File: src/rtl/pe_pkg.sv
// Shared types and arithmetic helpers for the systolic MAC processing element.
// Helpers work on a wide scratch width so any ACC_WIDTH up to MAX_W-2 fits.
package pe_pkg;

    localparam int MAX_W = 128;

    typedef enum logic {
        ST_ACCUM = 1'b0,
        ST_DRAIN = 1'b1
    } pe_state_e;

    function automatic logic [MAX_W-1:0] acc_max(input int acc_width, input bit is_signed);
        logic [MAX_W-1:0] ones;
        ones = '1;
        if (is_signed) return ones >> (MAX_W - acc_width + 1);
        return ones >> (MAX_W - acc_width);
    endfunction

    // Signed minimum is returned sign-extended to MAX_W so signed compares work.
    function automatic logic [MAX_W-1:0] acc_min(input int acc_width, input bit is_signed);
        if (is_signed) return ~acc_max(acc_width, 1'b1);
        return '0;
    endfunction

    function automatic logic [MAX_W-1:0] sat_add(
        input  logic [MAX_W-1:0] a,
        input  logic [MAX_W-1:0] b,
        input  int               acc_width,
        input  bit               is_signed,
        input  bit               saturate,
        output logic             ovf
    );
        logic [MAX_W-1:0] sum;
        logic [MAX_W-1:0] hi;
        logic [MAX_W-1:0] lo;
        sum = a + b;
        hi  = acc_max(acc_width, is_signed);
        lo  = acc_min(acc_width, is_signed);
        if (is_signed) ovf = ($signed(sum) > $signed(hi)) || ($signed(sum) < $signed(lo));
        else           ovf = (sum > hi);
        if (ovf && saturate) sum = (is_signed && sum[MAX_W-1]) ? lo : hi;
        return sum;
    endfunction

endpackage

File: src/rtl/pe_operand_reg.sv
// One-cycle operand forwarding register (data + valid) with pause hold.
module pe_operand_reg #(
    parameter int DATA_WIDTH = 16
) (
    input  logic                  clk,
    input  logic                  reset,
    input  logic                  pause,
    input  logic [DATA_WIDTH-1:0] d,
    input  logic                  d_valid,
    output logic [DATA_WIDTH-1:0] q,
    output logic                  q_valid
);

    always_ff @(posedge clk or posedge reset) begin
        if (reset) begin
            q       <= '0;
            q_valid <= 1'b0;
        end else if (!pause) begin
            q       <= d;
            q_valid <= d_valid;
        end
    end

endmodule

File: src/rtl/pe_mac_drain.sv
// Output-stationary systolic PE: forwards operands, accumulates products, and
// drains its result south through a per-column result chain before self-clearing.
module pe_mac_drain
    import pe_pkg::*;
#(
    parameter int DATA_WIDTH = 16,
    parameter int ACC_WIDTH  = 40,
    parameter bit SIGNED     = 1'b1,
    parameter bit SATURATE   = 1'b1,
    parameter int DRAIN_LEN  = 4
) (
    input  logic                  clk,
    input  logic                  reset,
    input  logic                  pause,
    input  logic                  clear,
    input  logic                  drain,
    input  logic [DATA_WIDTH-1:0] left_in,
    input  logic                  left_valid_in,
    input  logic [DATA_WIDTH-1:0] top_in,
    input  logic                  top_valid_in,
    output logic [DATA_WIDTH-1:0] right_out,
    output logic                  right_valid_out,
    output logic [DATA_WIDTH-1:0] bottom_out,
    output logic                  bottom_valid_out,
    input  logic [ACC_WIDTH-1:0]  result_in,
    input  logic                  result_valid_in,
    output logic [ACC_WIDTH-1:0]  result_out,
    output logic                  result_valid_out,
    output logic                  busy,
    output logic                  overflow
);

    localparam int PW    = 2 * DATA_WIDTH;
    localparam int CNT_W = (DRAIN_LEN > 1) ? $clog2(DRAIN_LEN) : 1;

    pe_state_e          state, state_n;
    logic [ACC_WIDTH-1:0] acc, acc_n, acc_sum, res_n;
    logic                 ovf_n, res_v_n, mac_ovf;
    logic [CNT_W-1:0]     cnt, cnt_n;
    logic [PW-1:0]        prod;
    logic [MAX_W-1:0]     prod_ext, acc_ext, sum_ext;

    pe_operand_reg #(.DATA_WIDTH(DATA_WIDTH)) u_left_reg (
        .clk(clk), .reset(reset), .pause(pause),
        .d(left_in), .d_valid(left_valid_in),
        .q(right_out), .q_valid(right_valid_out)
    );

    pe_operand_reg #(.DATA_WIDTH(DATA_WIDTH)) u_top_reg (
        .clk(clk), .reset(reset), .pause(pause),
        .d(top_in), .d_valid(top_valid_in),
        .q(bottom_out), .q_valid(bottom_valid_out)
    );

    // Operands are widened to PW first so the product keeps all 2*DATA_WIDTH bits.
    always_comb begin
        if (SIGNED) begin
            prod     = $signed({{DATA_WIDTH{left_in[DATA_WIDTH-1]}}, left_in})
                     * $signed({{DATA_WIDTH{top_in[DATA_WIDTH-1]}}, top_in});
            prod_ext = {{(MAX_W-PW){prod[PW-1]}}, prod};
            acc_ext  = {{(MAX_W-ACC_WIDTH){acc[ACC_WIDTH-1]}}, acc};
        end else begin
            prod     = {{DATA_WIDTH{1'b0}}, left_in} * {{DATA_WIDTH{1'b0}}, top_in};
            prod_ext = {{(MAX_W-PW){1'b0}}, prod};
            acc_ext  = {{(MAX_W-ACC_WIDTH){1'b0}}, acc};
        end
        sum_ext = sat_add(acc_ext, prod_ext, ACC_WIDTH, SIGNED, SATURATE, mac_ovf);
        acc_sum = ACC_WIDTH'(sum_ext);
    end

    // Drain wins over clear and MAC; the drain edge emits the pre-clear accumulator.
    always_comb begin
        state_n = state;
        acc_n   = acc;
        ovf_n   = overflow;
        cnt_n   = cnt;
        res_n   = result_out;
        res_v_n = result_valid_out;
        case (state)
            ST_ACCUM: begin
                res_v_n = 1'b0;
                if (drain) begin
                    state_n = ST_DRAIN;
                    res_n   = acc;
                    res_v_n = 1'b1;
                    cnt_n   = CNT_W'(DRAIN_LEN - 1);
                end else if (clear) begin
                    acc_n = '0;
                    ovf_n = 1'b0;
                end else if (left_valid_in && top_valid_in) begin
                    acc_n = acc_sum;
                    ovf_n = overflow | mac_ovf;
                end
            end
            ST_DRAIN: begin
                if (cnt == '0) begin
                    state_n = ST_ACCUM;
                    acc_n   = '0;
                    ovf_n   = 1'b0;
                    res_v_n = 1'b0;
                end else begin
                    res_n   = result_in;
                    res_v_n = result_valid_in;
                    cnt_n   = cnt - CNT_W'(1);
                end
            end
            default: state_n = ST_ACCUM;
        endcase
    end

    always_ff @(posedge clk or posedge reset) begin
        if (reset) begin
            state            <= ST_ACCUM;
            acc              <= '0;
            overflow         <= 1'b0;
            cnt              <= '0;
            result_out       <= '0;
            result_valid_out <= 1'b0;
        end else if (!pause) begin
            state            <= state_n;
            acc              <= acc_n;
            overflow         <= ovf_n;
            cnt              <= cnt_n;
            result_out       <= res_n;
            result_valid_out <= res_v_n;
        end
    end

    assign busy = (state == ST_DRAIN);

endmodule

File: config.mk
export PLATFORM = ihp-sg13g2
export DESIGN_NAME = pe_mac_drain
export DESIGN_NICKNAME = d
export VERILOG_FILES = /design/src/rtl/pe_pkg.sv /design/src/rtl/pe_operand_reg.sv /design/src/rtl/pe_mac_drain.sv
export SDC_FILE = /design/constraint.sdc
export NUM_CORES = 1
export LEC_CHECK = 0
export BUFFER_PORTS_ARGS = -buffer_cell sg13g2_buf_4
export CAP_MARGIN = 25
export CORE_MARGIN = 20
export CORE_UTILIZATION = 56
export CTS_BUF_LIST = sg13g2_buf_8
export CTS_CLUSTER_DIAMETER = 200
export DETAILED_ROUTE_END_ITERATION = 7
export PLACE_DENSITY = 0.73
export RECOVER_POWER = 25
export REMOVE_ABC_BUFFERS = 1
export SLEW_MARGIN = 20
export SYNTH_ARGS = -nofsm -noshare
export SYNTH_HDL_FRONTEND = slang
export SYNTH_SLANG_ARGS = --single-unit
File: constraint.sdc
create_clock -name clk -period 12.9 [get_ports clk]
set_input_delay 1.29 -clock clk [delete_from_list [all_inputs] [get_ports clk]]
set_output_delay 1.29 -clock clk [all_outputs]
set_load 0.01 [all_outputs]
# [After elaboration in Yosys (flattened, before gate mapping)]
# Cells that the tools add are included.
[totals] reg_bits=119 in_bits=80 output_inout_bits=77 elab_cells=51
[classes] addsub=2 multipliers=1 order_cmp=2 n_eq_ne=5 muxes=23 n_bitwise=3 n_reduce_logical=5
[ops] op="$mux 40" n=8
[ops] op="$pmux 40 s2" n=2
[ops] op="$add 40x32->41" n=1
[ops] op="$gt 41x40->1 const B" n=1
[ops] op="$lt 41x40->1 const B" n=1
[ops] op="$mul 16x16->32" n=1
[ops] op="$mux 1" n=7
[ops] op="$ne 2x2->1 const B" n=3
[ops] op="$pmux 1 s2" n=3
[ops] op="$mux 2" n=2
[ops] op="$pmux 2 s2" n=1
[ops] op="$reduce_and 4->1" n=1
[ops] op="$ne 3x3->1 const B" n=1
[ops] op="$reduce_and 3->1" n=1
[ops] op="$logic_not 2->1" n=1
[ops] op="$ne 2x1->1 const B" n=1
[ops] op="$not 1->1" n=2
[ops] op="$sub 2x1->2 const B" n=1
[ops] op="$logic_and 1x1->1" n=1
[ops] op="$logic_or 1x1->1" n=1
[ops] op="$or 1x1->1" n=1

# [Longest topological paths before layout]
# Gate-level depths: netlist of run 1.
[logic_depth] depth_word=9 mapped_depth=38 ltp_nobuf=25

# [Cells and area by module]
# A second synthesis of run 1 with hierarchy kept.
[unflattened] hier_cells=3984 area_unflattened_um2=45961.3
[modules_own_cells] module="pe_mac_drain" instances=1 cells_per_inst=3910 area_per_inst_um2=43461.0 seq_area_each_um2=4164.0
[modules_own_cells] module="pe_operand_reg" instances=2 cells_per_inst=37 area_per_inst_um2=1250.1 seq_area_each_um2=832.8

# [Least setup slack after synthesis of run 1]
# No wires, ideal clock.
[synth_path] path_type="in2reg" startpoint="input top_in[2]" endpoint="register acc[19]" setup_time_ns=0.121 arrival_ns=5.083 slack_ns=7.696 stages=34 n_path_buf=9 cell_sequence="buf_4 xnor2_1 buf_4 mux2_1 buf_2 nor3_1 a21oi_1 buf_4 xnor2_1 buf_2 o21ai_1 and3_1 and4_1 buf_1 a21o_1 buf_1 nand2_1 xnor2_1 xor2_1 nand2b_1 a21o_1 a221oi_1 and4_1 a22oi_1 a21o_1 o21ai_1 o21ai_1 xor2_1 a221oi_1 nand2b_1 buf_4 buf_16 nor2_1 or3_1"
[synth_via] elab_chain_len=9 word_cells_on_any_way=11 classes_between="1 x add/sub; 1 x mul; 2 x order compare; 6 x mux; 1 x reduce/logical"
[synth_rtl] item="start, declared" line="pe_mac_drain.sv:19" source="input logic [DATA_WIDTH-1:0] top_in,"
[synth_rtl] item="$mul 16x16->32 *" line="pe_mac_drain.sv:59" source="* $signed({{DATA_WIDTH{top_in[DATA_WIDTH-1]}}, top_in});"
[synth_rtl] item="$add 40x32->41 *" line="pe_pkg.sv:36" source="sum = a + b;"
[synth_rtl] item="$gt 41x40->1 / $lt 41x40->1 (equally long branches)" line="pe_pkg.sv:39" source="if (is_signed) ovf = ($signed(sum) > $signed(hi)) || ($signed(sum) < $signed(lo));"
[synth_rtl] item="$logic_or 1x1->1" line="pe_pkg.sv:39"
[synth_rtl] item="$mux 40 *" line="pe_pkg.sv:41" source="if (ovf && saturate) sum = (is_signed && sum[MAX_W-1]) ? lo : hi;"
[synth_rtl] item="$mux 40 *" line="pe_mac_drain.sv:90" source="end else if (left_valid_in && top_valid_in) begin"
[synth_rtl] item="$mux 40 *" line="pe_mac_drain.sv:87" source="end else if (clear) begin"
[synth_rtl] item="$mux 40 *" line="pe_mac_drain.sv:82" source="if (drain) begin"
[synth_rtl] item="$pmux 40 s2 *" line="pe_mac_drain.sv:79" source="case (state)"
[synth_rtl] item="end signal, assigned" line="pe_mac_drain.sv:121" source="acc <= acc_n;"
[synth_rtl] item="end, declared" line="pe_mac_drain.sv:37" source="logic [ACC_WIDTH-1:0] acc, acc_n, acc_sum, res_n;"
# Mark *: on every way between the ends. The rest lies on a longest branch, timed or not. The select of a mux whose other input is x is not followed.
# A chain may end at the register's enable or synchronous reset.

# [Worst setup path in the final report of run 1]
[layout_path] startpoint="input top_in[10]" endpoint="register acc[26]"
# Same word-level chain as after synthesis.

==> results of run 1 <==
[worst max-delay path, delay by kind of cell]
kind                   cells  cell delay (ns)
AO/OA/AOI/OAI             15             2.16
buffers and inverters      8             1.57
XOR/XNOR                   6             1.19
AND/OR/NAND/NOR            3             0.64
[metrics by stage]
step           area (um^2)  total power [mW]
6_report             48100              5.26
2_1_floorplan        42400              3.78
5_1_grt              48100              5.67
3_3_place_gp         47000              4.69
4_1_cts              48200              5.19
3_5_place_dp         47000              4.74
[registers in the layout (all words and copies together), names as in the netlist]
register	flops
overflow	1
cnt	2
u_left_reg.q_valid	1
busy	1
u_left_reg.q	16
result_out	40
result_valid_out	1
u_top_reg.q	16
acc	40
u_top_reg.q_valid	1
[layout make-up]
type | count | area share (%)
clock buffer | 49 | 2.40
clock inverter | 9 | 0.102
inverter | 97 | 1.10
multi-input combinational | 3503 | 74.9
sequential | 119 | 12.1
timing repair buffer | 480 | 9.41
[cells by family after synthesis]
family | after synthesis | synth area share, %
AO/OA/AOI/OAI | 1139 | 23.9
multiplexers | 47 | 1.76
flip-flops | 119 | 12.0
AND/OR/NAND/NOR | 1692 | 30.1
buffers and inverters | 671 | 13.5
XOR/XNOR | 625 | 18.7
[layout by cell type, fill, tap and decap left out, types with 4 or more instances in the layout]
cell type,n
nand2_1,540
xnor2_1,467
o21ai_1,413
a21oi_1,360
buf_1,336
nor2_1,331
xor2_1,158
a22oi_1,146
nand3_1,137
buf_4,137
a21o_1,135
dfrbpq_1,119
nand4_1,108
inv_1,106
and2_1,95
nand2b_1,91
or2_1,91
a221oi_1,73
nor3_1,72
nor2b_1,58
buf_8,49
mux2_1,47
nor4_1,42
and3_1,39
or3_1,31
and4_1,22
nand3b_1,16
a21oi_2,12
or4_1,8
dlygate4sd2_1,7
nand2_2,4
[final timing paths]
check | startpoint | end | slack [ns]
setup / recovery | top_in[10] | acc[26] | 6.24
hold / removal | u_left_reg.q[2] | u_left_reg.q[2] | 0.29
setup reg to reg | acc[5] | acc[30] | 7.64
hold reg to reg | u_left_reg.q[2] | u_left_reg.q[2] | 0.29
max in group asynchronous | reset | u_top_reg.q[5] | 9.99
min in group asynchronous | reset | u_left_reg.q_valid | 1.44
[power groups by stage]
stage | clock (mW) | combinational [mW] | sequential, mW
3_5_place_dp | 0 | 4.00 | 0.743
3_3_place_gp | 0 | 3.95 | 0.744
2_1_floorplan | 0 | 3.03 | 0.755
5_1_grt | 0.452 | 4.47 | 0.753
4_1_cts | 0.432 | 4.02 | 0.742
6_report | 0.430 | 4.09 | 0.740
[per-layer routing]
metal / vias up / track usage (%) / share of wire [%]
Metal1: 14500 / - / -
Metal2: 13300 / 30.0 / 47
Metal3: 1001 / 21.9 / 47
Metal4: 17 / 0.285 / 6.3
Metal5: - / 0 / 0.14
==> results.toml, run 1 <==
[die]
tap_cells = 0
start_util_pct = 56.6
dieArea_mm2 = 0.112
fp.dieH_um = 334
rows = 77
chipWidth_um = 334
coreArea_mm2 = 0.0855
pin_count = 157

[clock_network]
postCtsSetupRepairBufs = 0
numCtsBuffers = 49
ctsHoldBuffers = 0
clock_latency_ns = 0.33
cts.sinks = 119
cts_max_level = 5
ctsLongestPathBuffers = 3
cts_root_buffer = "buf_8"
cts_tree = "built"
cts_resized = 0
clkTransAtPathRegs_ns = 0.04

[logic_synthesis]
synth_top_area_share_pct = 14.0
yosys-top-cells-area = "xnor2_1, dfrbpq_1, nand2_1"
yosysSeqAreaShare_pct = 12.0
syn_avg_cell_area_um2 = 11.3
yosys-top-cells-count = "nand2_1, xnor2_1, o21ai_1, a21oi_1, nor2_1"
yosys.cell_types.count = 36
yosys.area.top_type = "xnor2_1"
synth.most_common_cell = "nand2_1"
syn_inst = 4293
syn_area_mm2 = 0.0484
yosys_warnings = 1
synthFlopType = "dfrbpq_1"
ys_ff_latch = 119

[worst_hold_path]
hold_depth = 2
hold_path_class = "reg2reg"

[layout]
antenna_cells = 0
nets = 4330
fillCellCount = 5232
drive_gt1_share_pct = 4.91
layoutNonFillerInstCount = 4257
seqCellArea_mm2 = 0.00583
syn2layout_area_growth_pct = -0.555
final_core_util_pct = 56.3
multi_input_area_mm2 = 0.0360

[timing]
hold_viol = 0
clock_skew_ns = 0.0120
rsz0062_at_grt = "no"
final-setup-viol-count = 0
tightest_slew_ns = 0.677
maxSlewHeadroom_pct = 73.0
setup_ws_ns = 6.24
period_minus_slack_ns = 6.66
finalSetupTns_ns = 0
drv_fanout = 1
slew_viol_final = 0
max_freq_ghz = 0.150
fin_crit_sh_pct = 51.6
whs_ns = 0.290

[placed_design]
place_congestion = 0.530
port_buffers = 156
hpwl_um = 94300
dp.cells = 4199
pre_cts_slack_ns = 5.94

[power]
powerDensity_mw_per_mm2 = 109
p_seq_share_pct = 14.1
p_comb_share_pct = 77.8
ir_drop_uv = 5450
p_clk_share_pct = 8.2
p_leak_nw = 2510
p_switching_mw = 2.69
p_int_mw = 2.57
swShare_pct = 51.1

[route]
totalWireLength_um = 113000
dr.first_iter.drc_count = 1818
avgViaCountPerCell = 6.76
routed-wl-metal3_um = 52600
wl_metal4_um = 7070
num_vias = 28800
routedWlPerCell_um = 26.6
dr.pass1.iters = 7
drc = 0
ant_nets = 0
metal2Wirelength_um = 53200

[critical_path]
end_kind = "flip-flop"
cpMostUsedCell = "buf_1"
cp.required_ns = 13.10
slowest_delay_ns = 0.29
worst_r2r_path_depth = 26
cp-start-kind = "primary input"
cp_max_fo = 8
critical-path-slowest-cell = "o21ai_1"
criticalPathCategory = "in2reg"
arrival_ns = 6.86

[global_routing]
grt_pass1_vias = 26900
grt_use_total_pct = 12.9
grt_max_degree = 17
antenna_found_initial = 0
grt_pass1_wl_um = 173000
overflow = 0

[job]
drv_cap = 0

[status]
outcome = "finished with violations"
violations = "fanout limit"
Power figures use the tool's default switching activity.
==> run 2, diff against run 1 <==
clock period = 6.4 ns   (was 12.9 ns; I/O delays follow)
==> run 2 against run 1 <==
Net effect: the run still ends with fanout limit unresolved; via count increased by 0.86%; sequential cell count is the same; clock power grew 100%; critical path depth decreased by 1.
==> results.toml, run 2 (synthesized netlist as in run 1, its figures left out) <==
[status]
outcome = "finished with violations"
violations = "fanout limit"

[clock_network]
clock_latency_ns = 0.33
numCtsBuffers = 49
clkTransAtPathRegs_ns = 0.03
cts_resized = 0
cts_root_buffer = "buf_8"
ctsLongestPathBuffers = 3
ctsHoldBuffers = 0
cts.sinks = 119
postCtsSetupRepairBufs = 0
cts_tree = "built"
cts_max_level = 5

[critical_path]
r2r_start = "acc[5]"
criticalPathCategory = "in2reg"
cpMostUsedCell = "buf_1"
r2r_setup_slack_ns = 1.46
worst_r2r_path_depth = 26
arrival_ns = 5.87
r2r-end = "acc[30]"
cp.required_ns = 6.62
end_kind = "flip-flop"
cp_max_fo = 8
slowest_delay_ns = 0.29
critical-path-slowest-cell = "o21ai_1"
cp-start-kind = "primary input"

[timing]
slew_viol_final = 0
max_freq_ghz = 0.177
clock_skew_ns = 0.0157
final-setup-viol-count = 0
period_minus_slack_ns = 5.65
setup_ws_ns = 0.746
maxSlewHeadroom_pct = 77.3
fin_crit_sh_pct = 88.3
rsz0062_at_grt = "no"
drv_fanout = 1
finalSetupTns_ns = 0
hold_viol = 0
tightest_slew_ns = 0.569

[global_routing]
grt_pass1_vias = 27000
overflow = 0
antenna_found_initial = 0
grt_max_degree = 17
grtUsagemetal4_pct = 0.213
use_metal2_pct = 31.0
grt_pass1_wl_um = 177000
grt_busiest_layer = "Metal2"
grt_use_total_pct = 13.2
metal3_usage_pct = 22.5

[worst_hold_path]
hold_end = "overflow"
hold_start = "overflow"
hold_depth = 2
hold_path_class = "reg2reg"

[die]
fp.dieH_um = 334
pin_count = 157
coreArea_mm2 = 0.0855
tap_cells = 0
chipWidth_um = 334
start_util_pct = 56.6
rows = 77
dieArea_mm2 = 0.112

[job]
drv_cap = 0

[layout]
final_common_cell = "nand2_1"
multi_input_area_mm2 = 0.0360
antenna_cells = 0
reg.largest.list = "acc (40), result_out (40)"
drive_gt1_share_pct = 5.61
nets = 4351
fillCellCount = 5171
final_cell_mix = "nand2_1, xnor2_1, o21ai_1"
seqCellArea_mm2 = 0.00583
syn2layout_area_growth_pct = -0.0338

[power]
p_leak_nw = 2510
power_mw = 10.7
ir_drop_uv = 25400
powerDensity_mw_per_mm2 = 221

[route]
dr.pass1.iters = 5
avgViaCountPerCell = 6.78
ant_nets = 0
routed-wl-metal3_um = 54400
totalWireLength_um = 116000
routedWlPerCell_um = 27.1
drc = 0
num_vias = 29000
wl_metal4_um = 7570
metal2Wirelength_um = 53800
dr.first_iter.drc_count = 2139

[placed_design]
place_congestion = 0.536
pre_cts_slack_ns = 0.559
hpwl_um = 96700
port_buffers = 156
run 2: changes by cell type in the layout (fill, tap and decap cells not counted):
cell	before	now
buf_1	336	329
buf_2	0	19
buf_4	137	149
dlygate4sd2_1	7	4
run 2: worst max-delay path: cells and delay by family:
kind	cells	cell delay [ns]
xor gates and xnor gates	4	0.69
AOI/OAI and AO/OA	13	2.23
buffers and inverters	6	1.03
and+or+nand+nor	8	1.26
run 2: metal layers:
layer	share of wire (%)	vias to the layer above
Metal1	-	14500
Metal2	46	13400
Metal3	47	1114
Metal4	6.5	29
Metal5	0.20	-
run 2: layout make-up:
cell class                 instances  share of cell area [%]
clock buffer                      49                    2.39
clock inverter                     9                   0.101
inverter                          97                    1.09
multi-input combinational       3503                    74.5
sequential                       119                    12.0
timing repair buffer             501                    9.88
run 2: per-stage QoR:
| stage | instances | utilization, % | hold slack, ns | cell area [um^2] |
|---|---|---|---|---|
| CTS | 4278 | 56.6 | 0.290 | 48400 |
| floorplan | 3719 | - | 0.278 | 42400 |
| detailed placement | 4220 | 55.2 | 0.282 | 47200 |
| global placement | 4220 | 55.2 | 0.273 | 47200 |
| global route | 4278 | 56.6 | 0.316 | 48400 |
| finish | 4278 | 56.6 | 0.290 | 48400 |
run 2: how the worst max path moves through the flow:
stage                   end  cells past startpoint  slack (ns)   startpoint
floorplan           acc[19]                     21        0.86  left_in[15]
global placement    acc[19]                     30        0.67   top_in[10]
detailed placement  acc[19]                     31        0.56   top_in[10]
CTS                 acc[19]                     31        0.90   top_in[10]
global route        acc[19]                     31        0.35   top_in[10]
finish              acc[19]                     31        0.75   top_in[10]
run 2: power breakdown:
group	internal, mW	switching, mW	total [mW]
Clock	0.563	0.299	0.865
Combinational	3.30	5.01	8.31
Sequential	1.34	0.157	1.49
Total	5.20	5.47	10.7
==> run 3, diff against run 2 <==
REMOVE_ABC_BUFFERS = not set   (was 1)
==> run 3 against run 2 <==
Net effect: the flow still finishes with violations (fanout limit); count of clock-buffer cells in the layout unchanged; power decreased by 0.87%; global-route usage decreased by 0.58 points; sequential power about the same; cell count decreased by 0.19%; clock power about the same; combinational power decreased by 1%; hold slack improved by 0.0011 ns; largest power group unchanged; highest routed layer unchanged.
==> results.toml, run 3 (synthesized netlist as in run 1, its figures left out) <==
[critical_path]
cp-start-kind = "primary input"
critical_path_buf_inv_count = 5
critical-path-slowest-cell = "a221oi_1"
arrival_ns = 5.91
cp_max_fo = 8
slowest_delay_ns = 0.36
cp_top_family = "compound AO/OA/AOI/OAI gates"
cp.required_ns = 6.60
criticalPathCategory = "in2reg"
cpMostUsedCell = "o21ai_1"
end_kind = "flip-flop"

[timing]
slew_viol_final = 0
rsz0062_at_grt = "no"
period_minus_slack_ns = 5.71
whs_ns = 0.291
max_freq_ghz = 0.175
setup_ws_ns = 0.685
clock_skew_ns = 0.0166
finalSetupTns_ns = 0
tightest_slew_ns = 0.489
maxSlewHeadroom_pct = 80.5
drv_fanout = 1
final-setup-viol-count = 0
fin_crit_sh_pct = 89.3
hold_viol = 0

[die]
fp.dieH_um = 334
pin_count = 157
tap_cells = 0
chipWidth_um = 334
dieArea_mm2 = 0.112
start_util_pct = 56.6
coreArea_mm2 = 0.0855
rows = 77

[route]
ant_nets = 0
routed-wl-metal3_um = 43900
routedWlPerCell_um = 26.0
metal2Wirelength_um = 58300
avgViaCountPerCell = 6.79
drc = 0
dr.first_iter.drc_count = 2023
num_vias = 29000
dr.pass1.iters = 5
wl_metal4_um = 8550
totalWireLength_um = 111000

[clock_network]
ctsHoldBuffers = 0
cts_root_buffer = "buf_8"
cts_tree = "built"
clock_latency_ns = 0.33
cts_max_level = 5
postCtsSetupRepairBufs = 0
ctsLongestPathBuffers = 3
numCtsBuffers = 49
cts_resized = 0
clkTransAtPathRegs_ns = 0.02
cts.sinks = 119

[placed_design]
port_buffers = 156
place_congestion = 0.485
dpl_cell_area_mm2 = 0.0471
pre_cts_slack_ns = 0.436
dp.cells = 4212
hpwl_um = 92100

[global_routing]
grt_max_degree = 17
grt_pass1_wl_um = 172000
antenna_found_initial = 0
grt_pass1_vias = 26500
overflow = 0
grt_use_total_pct = 12.6

[power]
p_seq_share_pct = 14.1
powerDensity_mw_per_mm2 = 219
power_mw = 10.6
p_clk_share_pct = 8.2
p_leak_nw = 2520
p_int_mw = 5.19
p_comb_share_pct = 77.8
swShare_pct = 50.9
ir_drop_uv = 10100
p_switching_mw = 5.39

[layout]
final_core_util_pct = 56.5
nets = 4343
syn2layout_area_growth_pct = -0.158
final_cell_mix = "nand2_1, xnor2_1, o21ai_1"
fin_area_mm2 = 0.0483
drive_gt1_share_pct = 5.50
final_common_cell = "nand2_1"
reg.largest.list = "acc (40), result_out (40)"
antenna_cells = 0
layoutNonFillerInstCount = 4270

[job]
drv_cap = 0

[status]
outcome = "finished with violations"
violations = "fanout limit"

[worst_hold_path]
hold_path_class = "reg2reg"

[logic_synthesis]
synth_nets = 4373
==> run 3: final timing paths <==
check	startpoint	end	slack [ns]	cells past startpoint
worst max register to register	acc[5]	acc[19]	1.35	25
min in group asynchronous	reset	cnt[1]	0.80	2
max in group asynchronous	reset	acc[19]	4.67	5
worst min register to register	u_top_reg.q[2]	u_top_reg.q[2]	0.29	2
worst min-delay path	u_top_reg.q[2]	u_top_reg.q[2]	0.29	2
worst max-delay path	left_in[2]	acc[19]	0.69	29
==> run 3: metal layers <==
metal,share of wire [%],global-route usage [%]
Metal5,0.059,0
Metal4,7.7,0.669
Metal3,40,18.1
Metal2,53,33.5
==> run 3: power groups by stage <==
stage               combinational [mW]  clock [mW]  sequential (mW)
finish                            8.23       0.865             1.49
global route                      9.04       0.916             1.51
CTS                               8.09       0.871             1.49
detailed placement                8.03           0             1.49
global placement                  7.94           0             1.49
floorplan                         6.88           0             1.43
==> run 3: tightest hold or removal path: stages (launching register included) <==
cell      delay (ns)
dfrbpq_1        0.17
nand2_1         0.04
o21ai_1         0.04
==> run 3: cell type report <==
cell class / count / area, um^2
clock buffer: 49 / 1160
clock inverter: 9 / 49.0
fill: 5157 / 37200
inverter: 97 / 528
multi-input combinational: 3503 / 36000
sequential: 119 / 5830
timing repair buffer: 493 / 4720
